**src/rtl/butterfly_mult_seq.sv**
```systemverilog
// Sequential shift-add signed multiplier for the FFT butterfly datapath.
// It processes one multiplier bit per clock on operand magnitudes and then
// applies the sign. It delivers the full product plus a rounded, shifted and
// saturated fixed-point result.
module butterfly_mult_seq #(
  parameter int WIDTH = 16,
  parameter int FRAC  = WIDTH - 1
) (
  input  logic                      xClk,
  input  logic                      xRst_n,
  input  logic                      xInValid,
  output logic                      xInReady,
  input  logic signed [WIDTH-1:0]   xMultiplicand,
  input  logic signed [WIDTH-1:0]   xMultiplier,
  output logic                      xOutValid,
  input  logic                      xOutReady,
  output logic signed [2*WIDTH-1:0] xProduct,
  output logic signed [WIDTH-1:0]   xScaled,
  output logic                      xSat
);

  localparam int CNT_W   = $clog2(WIDTH + 1);
  localparam int HALF_SH = (FRAC > 0) ? FRAC - 1 : 0;

  // Scaling works one bit wider than the product, so adding the rounding
  // constant can never wrap.
  localparam logic signed [2*WIDTH:0] ONE  = 1;
  localparam logic signed [2*WIDTH:0] HALF = (FRAC > 0) ? (ONE <<< HALF_SH) : '0;
  localparam logic signed [2*WIDTH:0] SMAX = (ONE <<< (WIDTH - 1)) - ONE;
  localparam logic signed [2*WIDTH:0] SMIN = -(ONE <<< (WIDTH - 1));

  typedef enum logic [1:0] {IDLE, BUSY, DONE} state_t;

  state_t             state;
  logic [WIDTH-1:0]   mcand_p0;   // |A|
  logic [WIDTH-1:0]   acc_p0;     // upper half of the running product
  logic [WIDTH-1:0]   mplr_p0;    // |B|, shifted out as the lower half fills
  logic               sign_p0;
  logic [CNT_W-1:0]   cnt_p0;

  logic [WIDTH:0]            sum;
  logic [WIDTH-1:0]          acc_nxt;
  logic [WIDTH-1:0]          mplr_nxt;
  logic [2*WIDTH-1:0]        mag;
  logic signed [2*WIDTH-1:0] prod_nxt;
  logic [WIDTH:0]            scl;

  // Magnitude as unsigned; the most negative value maps to 2^(WIDTH-1).
  function automatic logic [WIDTH-1:0] abs_val(input logic signed [WIDTH-1:0] v);
    logic [WIDTH-1:0] u;
    u = v;
    return v[WIDTH-1] ? (~u + 1'b1) : u;
  endfunction

  // Round half toward +inf, arithmetic shift by FRAC, then clip.
  // Returns {sat, scaled}.
  function automatic logic [WIDTH:0] scale(input logic signed [2*WIDTH-1:0] p);
    logic signed [2*WIDTH:0] ext;
    logic signed [2*WIDTH:0] t;
    logic [WIDTH:0]          r;
    ext = {p[2*WIDTH-1], p};
    t   = (ext + HALF) >>> FRAC;
    if (t > SMAX)      r = {1'b1, SMAX[WIDTH-1:0]};
    else if (t < SMIN) r = {1'b1, SMIN[WIDTH-1:0]};
    else               r = {1'b0, t[WIDTH-1:0]};
    return r;
  endfunction

  // One shift-add step and the finished result derived from it.
  always_comb begin
    sum      = {1'b0, acc_p0} + (mplr_p0[0] ? {1'b0, mcand_p0} : '0);
    acc_nxt  = sum[WIDTH:1];
    mplr_nxt = {sum[0], mplr_p0[WIDTH-1:1]};
    mag      = {acc_nxt, mplr_nxt};
    prod_nxt = sign_p0 ? -$signed(mag) : $signed(mag);
    scl      = scale(prod_nxt);
  end

  assign xInReady  = (state == IDLE);
  assign xOutValid = (state == DONE);

  // Control FSM, iteration datapath and result registers.
  always_ff @(posedge xClk or negedge xRst_n) begin
    if (!xRst_n) begin
      state    <= IDLE;
      mcand_p0 <= '0;
      acc_p0   <= '0;
      mplr_p0  <= '0;
      sign_p0  <= 1'b0;
      cnt_p0   <= '0;
      xProduct <= '0;
      xScaled  <= '0;
      xSat     <= 1'b0;
    end else begin
      case (state)
        IDLE: begin
          if (xInValid) begin
            mcand_p0 <= abs_val(xMultiplicand);
            mplr_p0  <= abs_val(xMultiplier);
            sign_p0  <= xMultiplicand[WIDTH-1] ^ xMultiplier[WIDTH-1];
            acc_p0   <= '0;
            cnt_p0   <= '0;
            state    <= BUSY;
          end
        end
        BUSY: begin
          acc_p0  <= acc_nxt;
          mplr_p0 <= mplr_nxt;
          cnt_p0  <= cnt_p0 + 1'b1;
          if (cnt_p0 == CNT_W'(WIDTH - 1)) begin
            xProduct <= prod_nxt;
            xScaled  <= scl[WIDTH-1:0];
            xSat     <= scl[WIDTH];
            state    <= DONE;
          end
        end
        DONE: begin
          if (xOutReady) state <= IDLE;
        end
        default: state <= IDLE;
      endcase
    end
  end

endmodule

```
**config.mk**
```make
export PLATFORM = asap7
export DESIGN_NAME = butterfly_mult_seq
export DESIGN_NICKNAME = d
export VERILOG_FILES = /design/src/rtl/butterfly_mult_seq.sv
export SDC_FILE = /design/constraint.sdc
export NUM_CORES = 1
export LEC_CHECK = 0
export BUFFER_PORTS_ARGS = -buffer_cell BUFx2_ASAP7_75t_R
export CAP_MARGIN = 20
export CORE_UTILIZATION = 50
export CORNER = BC
export DETAILED_ROUTE_END_ITERATION = 12
export PLACE_DENSITY = 0.71
export REMOVE_ABC_BUFFERS = 1
export SKIP_CTS_REPAIR_TIMING = 1
export SLEW_MARGIN = 20
export SYNTH_ARGS = -nofsm -noshare
export SYNTH_HDL_FRONTEND = slang
export SYNTH_SLANG_ARGS = --single-unit
```
**constraint.sdc**
```tcl
# times in ps, capacitances in fF
create_clock -name xClk -period 730 [get_ports xClk]
set_input_delay 36.5 -clock xClk [delete_from_list [all_inputs] [get_ports xClk]]
set_output_delay 36.5 -clock xClk [all_outputs]
set_load 2 [all_outputs]
```
== Yosys cells after proc, flatten, opt, wreduce, memory -nomap -nowiden ==
Cells that the tools add are included.
Cells by class
  add/sub/neg operators: 6
  order comparisons: 2
  eq/ne operators: 6
  muxes and demuxes: 16
  bitwise gates (word level): 3
  reductions and logical operators: 6
Operators by type and width (number)
  $mux W16: 5
  $pmux W16 S2: 2
  $mux W17: 2
  $add A32 B16 Y33 const B: 1
  $add A16 B1 Y16 const B: 2
  $mux W32: 1
  $neg A32 Y32: 1
  $not A16 Y16: 2
  $gt A18 B16 Y1 const B: 1
  $lt A18 B16 Y1 const B: 1
  $add A16 B16 Y17: 1
  $pmux W5 S2: 1
  $mux W2: 3
  $pmux W2 S3: 1
  $reduce_and A2 Y1: 3
  $add A5 B1 Y5 const B: 1
  $eq A5 B4 Y1 const B: 1
  $mux W5: 1
  $ne A2 B2 Y1 const B: 2
  $reduce_and A3 Y1: 1
  $eq A2 B1 Y1 const B: 1
  $eq A2 B2 Y1 const B: 1
  $logic_not A2 Y1: 1
  $ne A2 B1 Y1 const B: 1
  other kinds (2): 2
Storage, ports and cells
  register bits after elaboration: 105
  bits of input ports: 36
  output and inout bits: 51
  word-level logic and storage cells: 48

== Depth between registers and ports, before layout ==
Gate-level depths: netlist (run 1).
  word-level depth: 8
  gate-level depth with buffers: 20
  gate-level depth less buffers: 14

== Worst setup path after synthesis (run 1) ==
OpenSTA, ideal clock, no wires.
  kind: reg2reg
  start point: reg mplr_p0[0]
  end point: reg xScaled[10]
  arrival time: 510.4 ps
  setup slack: 204.0 ps
  cell stages (with the launch flop): 20
  cells stage by stage: DFFASRHQNx1 BUFx2 BUFx2 BUFx2 NOR2x1 FAx1 XNOR2x2 XNOR2x1 OR5x1 AO221x1 AOI221x1 AND4x1 AO21x1 XNOR2x2 OR5x1 OA31x2 OA21x2 BUFx6f BUFx12f AOI22x1
On the way
  word-level cells in the longest chain between the ends: 8
  elaborated cells on any way between the ends: 9
  classes of those cells: add/sub (3); order compare (2); mux (4)
Ends and longest elaborated chain
  from (decl): RTL line 37  | logic [WIDTH-1:0] mplr_p0;
  from (signal assigned): RTL line 99  | mplr_p0 <= abs_val(xMultiplier);
  from (signal assigned): RTL line 108  | mplr_p0 <= mplr_nxt;
  $mux W16 *: RTL line 71  | sum = {1'b0, acc_p0} + (mplr_p0[0] ? {1'b0, mcand_p0} : '0);
  $add A16 B16 Y17 *: RTL line 71
  $neg A32 Y32: RTL line 75  | prod_nxt = sign_p0 ? -$signed(mag) : $signed(mag);
  $mux W32 *: RTL line 75
  $add A32 B16 Y33 *: RTL line 62  | t = (ext + HALF) >>> FRAC;
  $lt A18 B16 Y1: RTL line 64  | else if (t < SMIN) r = {1'b1, SMIN[WIDTH-1:0]};
  $mux W17: RTL line 64
  $mux W17 *: RTL line 63  | if (t > SMAX) r = {1'b1, SMAX[WIDTH-1:0]};
  to (signal assigned): RTL line 112  | xScaled <= scl[WIDTH-1:0];
  to (decl): RTL line 18  | output logic signed [WIDTH-1:0] xScaled,
Mark *: on every way between the ends. The rest lies on a longest branch, timed or not.
A chain may end at the register's enable or synchronous reset.

== Worst setup path after layout (run 1) ==
  start point: reg mcand_p0[0]
  end point: reg xScaled[8]
On the way
  word-level cells in the longest chain between the ends: 8
  elaborated cells on any way between the ends: 9
  classes of those cells: add/sub (3); order compare (2); mux (4)
Ends and longest elaborated chain
  from (decl): RTL line 35  | logic [WIDTH-1:0] mcand_p0;
  from (signal assigned): RTL line 98  | mcand_p0 <= abs_val(xMultiplicand);
  $mux W16 *: RTL line 71
  $add A16 B16 Y17 *: RTL line 71
  $neg A32 Y32: RTL line 75
  $mux W32 *: RTL line 75
  $add A32 B16 Y33 *: RTL line 62
  $lt A18 B16 Y1: RTL line 64
  $mux W17: RTL line 64
  $mux W17 *: RTL line 63
Marks and branches as above.

==> results of run 1 <==
[worst reg2reg max path: stages, from the launching register on]
cell and delay [ps]:
DFFASRHQNx1 60, NOR3x1 36, FAx1 45, XNOR2x2 33, XNOR2x1 20, OR5x1 37
AO221x1 30, AOI221x1 14, AND4x1 32, AO21x1 21, XNOR2x2 28, OR5x1 45
OA31x2 36, OA21x2 49, AOI22x1 20
[layout by cell type (no fill, tap or decap), types with 3 or more instances in the layout]
cell type      n
XOR2x2        21
AO31x2         5
AND2x2        36
OAI22x1        7
BUFx4          9
OA211x2        6
BUFx2         89
NOR3x1         6
AND3x1        26
AOI211x1       3
AO32x1        13
XNOR2x2       71
NOR2x1        18
AO21x1        62
OA31x2         5
AND5x1         4
OA21x2        71
AOI21x1       18
AOI22x1       20
OR2x2         30
OR4x1         13
DFFASRHQNx1  105
OR3x1         38
BUFx3          5
AO211x2        4
MAJx2          5
OR5x1         12
TIEHIx1      105
NAND2x1       51
OAI21x1       34
OA22x2         4
INVx1         81
AND4x1         7
NAND3x1        4
AOI221x1       4
AO221x1       15
[cell families after synthesis]
logic type,Yosys count,share of synthesized area
AO/OA/AOI/OAI,278,0.2722
AND/OR/NAND/NOR,249,0.1938
buffers and inverters,150,0.07670
flip-flops,105,0.3252
XOR/XNOR,95,0.1248
adder cells (fa/ha/maj),6,0.007027
other,1,0.0003573
[layout make-up]
| cell class | count | area, um^2 | share of cell area |
|---|---|---|---|
| Multi-Input combinational cell | 628 | 73.18 | 0.5493 |
| Sequential cell | 105 | 39.80 | 0.2988 |
| Clock buffer | 13 | 1.473 | 0.01105 |
| Inverter | 82 | 3.601 | 0.02703 |
| Timing Repair Buffer | 92 | 6.780 | 0.05089 |
| Clock inverter | 3 | 0.4666 | 0.003502 |
| Tap cell | 114 | 3.324 | 0.02495 |
| Tie cell | 105 | 4.593 | 0.03448 |
[metrics by stage]
stage / area [um^2] / setup WS [ps] / std cells / hold WS, ps
finish: 133.2 / 210.6 / 1142 / 3.444
global route: 133.2 / 196.5 / 1142 / 0.1413
CTS: 133.1 / 213.8 / 1141 / -2.014
detailed placement: 131.2 / 217.8 / 1125 / 38.00
global placement: 131.2 / 223.6 / 1125 / 37.19
floorplan: 121.2 / 97.12 / 920 / 19.60
[path summary, 6_finish.rpt]
check                                  startpoint      endpoint  slack, ps
max in group asynchronous                  xRst_n  xProduct[20]        586
min in group asynchronous                  xRst_n   xProduct[0]          8
worst min register to register       mcand_p0[15]  mcand_p0[15]         38
worst min-delay path            xMultiplicand[14]  mcand_p0[15]          3
worst max-delay path                  mcand_p0[0]    xScaled[8]        211
worst max register to register        mcand_p0[0]    xScaled[8]        211
[flip-flops by register name, indices dropped and copies added, names as in the netlist]
signal    count
acc_p0       16
state         2
xScaled      16
sign_p0       1
mcand_p0     16
mplr_p0      16
cnt_p0        5
xSat          1
xProduct     32
[per-layer routing]
metal | up-vias | part of all wire
M1 | 3256 | -
M2 | 4885 | 0.42
M3 | 431 | 0.47
M4 | 61 | 0.088
M5 | 2 | 0.028
M6 | 0 | 0
M7 | - | 0
==> flow_summary.ini, run 1 <==
[synth]
synth_top_area_frac = 0.3252
yosysSeqAreaShare = 0.3252
async_reset_ff_frac = 1.000
ys_seq_elements = 105
ys_types = 52
syn_inst = 884
postSynthAreaPerCell_um2 = 0.1385
synthTopCellsByArea = DFFASRHQNx1 33%, XNOR2x2 9.3%, OA21x2 5.9%
yosysMostFrequentCell = DFFASRHQNx1
yosys_warnings = 1
synth_area_um2 = 122.4
synth_commonest_cells = 105 x DFFASRHQNx1, 81 x INVx1, 71 x OA21x2, 71 x XNOR2x2, 62 x AO21x1
netlist.top_cell.by_area = DFFASRHQNx1
ys.flop_type = DFFASRHQNx1

[routing]
drc = 0
drt_pre_antenna_iters = 4
antenna_left = 0
initialDrtViolationCount = 233
totalWireLength_mm = 2.288
m4_length_um = 201
wl_m2_um = 951
via_per_inst = 7.561
route.vias.total = 8635
m3WireLength_mm = 1.071
wire_per_inst_um = 2.004

[timing]
slew_headroom = 0.2842
tns_ps = 0
fin_worst_skew_ps = 4.800
setup-violations-final = 0
period_needed_ps = 519.4
rsz0062_at_grt = no
period_share = 0.7116
hold_viol_final = 0
fmax_ghz = 1.925
maxSlewViolCount = 0
worst_pin_slew_ps = 229.0

[setup_path]
crit_path_top_delay_cell = DFFASRHQNx1
cpPeakStageDelay_ps = 60
cp_top_family = compound AO/OA/AOI/OAI gates
cp.depth = 14
path_class = flip-flop to flip-flop
worstRegToRegCells = 14
critPathMaxFanout = 15
crit_buf_inv = 0
cp_cell_sequence = NOR3x1 > FAx1 > XNOR2x2 > XNOR2x1 > OR5x1 > AO221x1 > AOI221x1 > AND4x1 > AO21x1 > XNOR2x2 > OR5x1 > OA31x2 > OA21x2 > AOI22x1
cp_data_required_time_ps = 767
endpoint_kind = flip-flop
start_kind = flip-flop
crit_arrival_ps = 556

[grt]
grt_start_max_net_pins = 56
grt_overflow_total = 0
gr-usage-m3 = 0.1679
grt_pass1_vias = 7592
m2_usage = 0.2331
grt.busiest_layer = M2
grt_usage = 0.09031
globalRoutem4Util = 0.01936
grt_pass1_wl_mm = 3.687

[place]
dpl.hpwl_mm = 1.690
port-buffer-count = 86
gp_congestion = 0.5657

[floorplan]
start_util = 0.5097
die_h_um = 17.65
row_count = 57
dieWidth_um = 17.65
io_pins = 87
die-area_um2 = 311.4
coreArea_um2 = 240.2

[clocking]
clock_latency_ps = 52
clock_path_buffers = 2
root_buffer = BUFx4
cts_tree = built
htree_levels = 3
clk_pin_slew_worst_paths_ps = 23
clock-sinks = 105
cts_made_buffers = 9

[cells_and_area]
drive_above_1_share = 0.3667
area_growth_pct = 8.825
antenna_cells = 0
num-nets-final = 1060
fill_cells = 1315
fin_util = 0.5547

[flow_run]
cap_violations = 0

[hold_path]
hold_depth = 3
hold_path.class = input pin to flip-flop

[run_status]
outcome = finished clean
Power of run 1 is left out: the tool's default activity adds up to more than one toggle a clock period on the data nets, which glitch-free logic cannot reach.
==> inputs of run 2 (changes only) <==
==> constraint.sdc (replaced) <==
# times in ps, capacitances in fF
create_clock -name xClk -period 540 [get_ports xClk]
set_input_delay 27 -clock xClk [delete_from_list [all_inputs] [get_ports xClk]]
set_output_delay 27 -clock xClk [all_outputs]
set_load 2 [all_outputs]
==> flow_summary.ini, run 2 (synthesis results as in run 1) <==
[timing]
worst_pin_slew_ps = 200.9
hold_viol_final = 0
finalWorstSetupSlack_ps = 20.69
period_share = 0.9617
holdWs_ps = 3.092
fin_worst_skew_ps = 4.151
maxSlewViolCount = 0
period_needed_ps = 519.3
rsz0062_at_grt = no
fmax_ghz = 1.926
slew_headroom = 0.3721
setup-violations-final = 0

[clocking]
root_buffer = BUFx4
clk_pin_slew_worst_paths_ps = 22
htree_levels = 3
clock_path_buffers = 2
cts_made_buffers = 9
clock-sinks = 105
clock_latency_ps = 51
cts_tree = built

[routing]
wire_per_inst_um = 1.932
route.vias.total = 8477
antenna_left = 0
initialDrtViolationCount = 274
drt_pre_antenna_iters = 4
totalWireLength_mm = 2.233
via_per_inst = 7.333
drc = 0

[setup_path]
start_kind = flip-flop
r2r-end = xScaled[9]
reg2reg_from = mcand_p0[0]
worstRegToRegCells = 14
critPathMaxFanout = 15
path_class = flip-flop to flip-flop
cp_data_required_time_ps = 575
reg2reg_slack_ps = 21
endpoint_kind = flip-flop
crit_arrival_ps = 555

[place]
gp_congestion = 0.5633
postPlaceCellArea_um2 = 131.4
place_ws_ps = 24.94
dpl.hpwl_mm = 1.672
port-buffer-count = 86

[grt]
grt_start_max_net_pins = 67
grt_pass1_vias = 7651
grt_pass1_wl_mm = 3.674
grt_usage = 0.08900
grt_overflow_total = 0

[run_status]
outcome = finished clean

[flow_run]
cap_violations = 0

[cells_and_area]
largest_register = xProduct
largest_reg_flops = 32
fill_cells = 1283
layout_common_cells = 105 x DFFASRHQNx1, 105 x TIEHIx1, 98 x BUFx2, 81 x INVx1
area_growth_pct = 10.28
design_area_um2 = 135.0
drive_above_1_share = 0.3752
num-nets-final = 1075
antenna_cells = 0

[hold_path]
hold_depth = 4
hold_path.class = input pin to flip-flop
hold_end = mcand_p0[1]
min-delay-start = xMultiplicand[1]

[floorplan]
row_count = 57
die_h_um = 17.65
coreArea_um2 = 240.2
io_pins = 87
start_util = 0.5097
dieWidth_um = 17.65
die-area_um2 = 311.4
==> run 2: cell count changes in the layout (fill, tap and decap cells not counted) <==
cell,previous run,this run
BUFx12,1,4
BUFx3,5,7
BUFx16f,0,1
INVx3,2,1
BUFx2,89,98
==> run 2: how the worst max path moves through the flow <==
stage	startpoint	endpoint	slack (ps)	cells past startpoint
detailed placement	mcand_p0[0]	xScaled[13]	25	14
finish	mcand_p0[0]	xScaled[9]	21	14
global placement	acc_p0[0]	xScaled[13]	33	14
CTS	mcand_p0[0]	xScaled[9]	22	14
floorplan	mplr_p0[0]	xSat	-93	14
global route	mcand_p0[0]	xScaled[9]	3	14
==> run 2: worst max-delay path, cell delays in order (launching register included) <==
cell and delay, ps:
DFFASRHQNx1 61, NOR3x1 35, FAx1 44, XNOR2x2 33, XNOR2x1 20, OR5x1 37, AO221x1 30, AOI221x1 13
AND4x1 31, AO21x1 21, XNOR2x2 28, OR5x1 45, OA31x2 36, OA21x2 46, AOI22x1 17
==> run 2: cell type report <==
class / instances / area [um^2] / area share
Clock inverter: 2 / 0.3937 / 0.002916
Tie cell: 105 / 4.593 / 0.03402
Multi-Input combinational cell: 628 / 73.18 / 0.5421
Clock buffer: 13 / 1.793 / 0.01328
Tap cell: 114 / 3.324 / 0.02462
Sequential cell: 105 / 39.80 / 0.2948
Timing Repair Buffer: 107 / 8.311 / 0.06156
Inverter: 82 / 3.601 / 0.02668
==> run 2: stage by stage <==
stage,TNS (ps),cells,util
CTS,0,1142,0.5561
global route,0,1156,0.5621
global placement,0,1127,0.5470
floorplan,-1578,920,-
finish,0,1156,0.5621
detailed placement,0,1127,0.5470
==> run 2: per-layer routing <==
metal,wire (um),GRT usage
M5,59,0.02095
M4,207,0.02433
M7,0,0
M2,932,0.2289
M6,0,0
M3,1035,0.1647
Power of run 2 is left out for the same reason.
==> inputs of run 3 (changes only) <==
--- a/config.mk
+++ b/config.mk
@@ -7,6 +7,7 @@
 export LEC_CHECK = 0
 export BUFFER_PORTS_ARGS = -buffer_cell BUFx2_ASAP7_75t_R
 export CAP_MARGIN = 20
+export CORE_MARGIN = 2
 export CORE_UTILIZATION = 50
 export CORNER = BC
 export DETAILED_ROUTE_END_ITERATION = 12
==> flow_summary.ini, run 3 (synthesis results as in run 1) <==
[run_status]
outcome = finished clean

[timing]
hold_viol_final = 0
tns_ps = 0
period_share = 0.9563
fmax_ghz = 1.936
maxSlewViolCount = 0
period_needed_ps = 516.4
rsz0062_at_grt = no
slew_headroom = 0.4024
fin_worst_skew_ps = 4.408
worst_pin_slew_ps = 191.2
setup-violations-final = 0
holdWs_ps = 3.792

[cells_and_area]
largest_reg_flops = 32
layout_common_cells = 105 x DFFASRHQNx1, 105 x TIEHIx1, 97 x BUFx2, 81 x INVx1
multiInputGateArea_um2 = 73.18
regArea_um2 = 39.80
fill_cells = 1320
drive_above_1_share = 0.3734
area_growth_pct = 9.433
antenna_cells = 0
largest_register = xProduct
num-nets-final = 1072

[clocking]
clock-sinks = 105
cts_made_buffers = 9
root_buffer = BUFx4
clock_latency_ps = 52
cts_tree = built
clk_pin_slew_worst_paths_ps = 24
htree_levels = 3
clock_path_buffers = 2

[routing]
via_per_inst = 7.406
drt_pre_antenna_iters = 4
initialDrtViolationCount = 204
wire_per_inst_um = 2.015
antenna_left = 0
route.vias.total = 8539
totalWireLength_mm = 2.323
drc = 0

[grt]
grt_pass1_vias = 7387
grt_usage = 0.07155
grt_overflow_total = 0
grt_pass1_wl_mm = 3.723
grt_start_max_net_pins = 63

[setup_path]
start_kind = flip-flop
critPathMaxFanout = 15
path_class = flip-flop to flip-flop
endpoint_kind = flip-flop
crit_arrival_ps = 552
cp_data_required_time_ps = 576

[floorplan]
coreArea_um2 = 239.3
io_pins = 87
die-area_um2 = 386.0
start_util = 0.5115
die_h_um = 19.65
dieWidth_um = 19.65
row_count = 57

[hold_path]
hold_path.class = input pin to flip-flop

[place]
port-buffer-count = 86
gp_congestion = 0.5633
dpl.hpwl_mm = 1.756

[flow_run]
cap_violations = 0
[run 3: final cells by class]
| class | count | share of cell area |
|---|---|---|
| clock buffers | 10 | 0.008163 |
| clock inverters | 5 | 0.005115 |
| inverters | 82 | 0.02688 |
| multi-input cells | 628 | 0.5463 |
| flip-flops and latches | 105 | 0.2971 |
| well taps | 114 | 0.02481 |
| tie cells | 105 | 0.03428 |
| repair buffers | 104 | 0.05736 |
[run 3: path summary, 6_finish.rpt]
path	slack, ps	from	cells after the start	endpoint
worst min-delay path	4	xMultiplicand[13]	4	mcand_p0[15]
max in group asynchronous	410	xRst_n	3	acc_p0[0]
worst min register to register	38	mcand_p0[15]	1	mcand_p0[15]
worst max register to register	24	mcand_p0[0]	14	xScaled[8]
worst max-delay path	24	mcand_p0[0]	14	xScaled[8]
min in group asynchronous	5	xRst_n	2	xScaled[11]
[run 3: routing by layer]
metal | up-vias | track usage | routed length [um]
M1 | 3278 | - | -
M2 | 4758 | 0.1837 | 985
M4 | 57 | 0.01790 | 226
M5 | 0 | 0.01674 | 58
M7 | - | 0 | 0
M3 | 446 | 0.1317 | 1053
M6 | 0 | 0 | 0
[run 3: critical path, cell delays in order (launching register included)]
cell	delay, ps
DFFASRHQNx1	61
NOR3x1	35
FAx1	42
XNOR2x2	33
XNOR2x1	20
OR5x1	36
AO221x1	30
AOI221x1	13
AND4x1	31
AO21x1	21
XNOR2x2	28
OR5x1	45
OA31x2	37
OA21x2	46
AOI22x1	17
[run 3: stage by stage]
step / cell area, um^2 / instances / setup WS [ps] / utilization
after floorplan: 121.2 / 920 / -92.88 / -
after global placement: 131.4 / 1127 / 31.26 / 0.5489
after detailed placement: 131.4 / 1127 / 23.81 / 0.5489
after CTS: 133.2 / 1142 / 21.96 / 0.5563
after global routing: 134.0 / 1153 / 8.442 / 0.5597
final: 134.0 / 1153 / 23.60 / 0.5597
Power of run 3 is left out for the same reason.
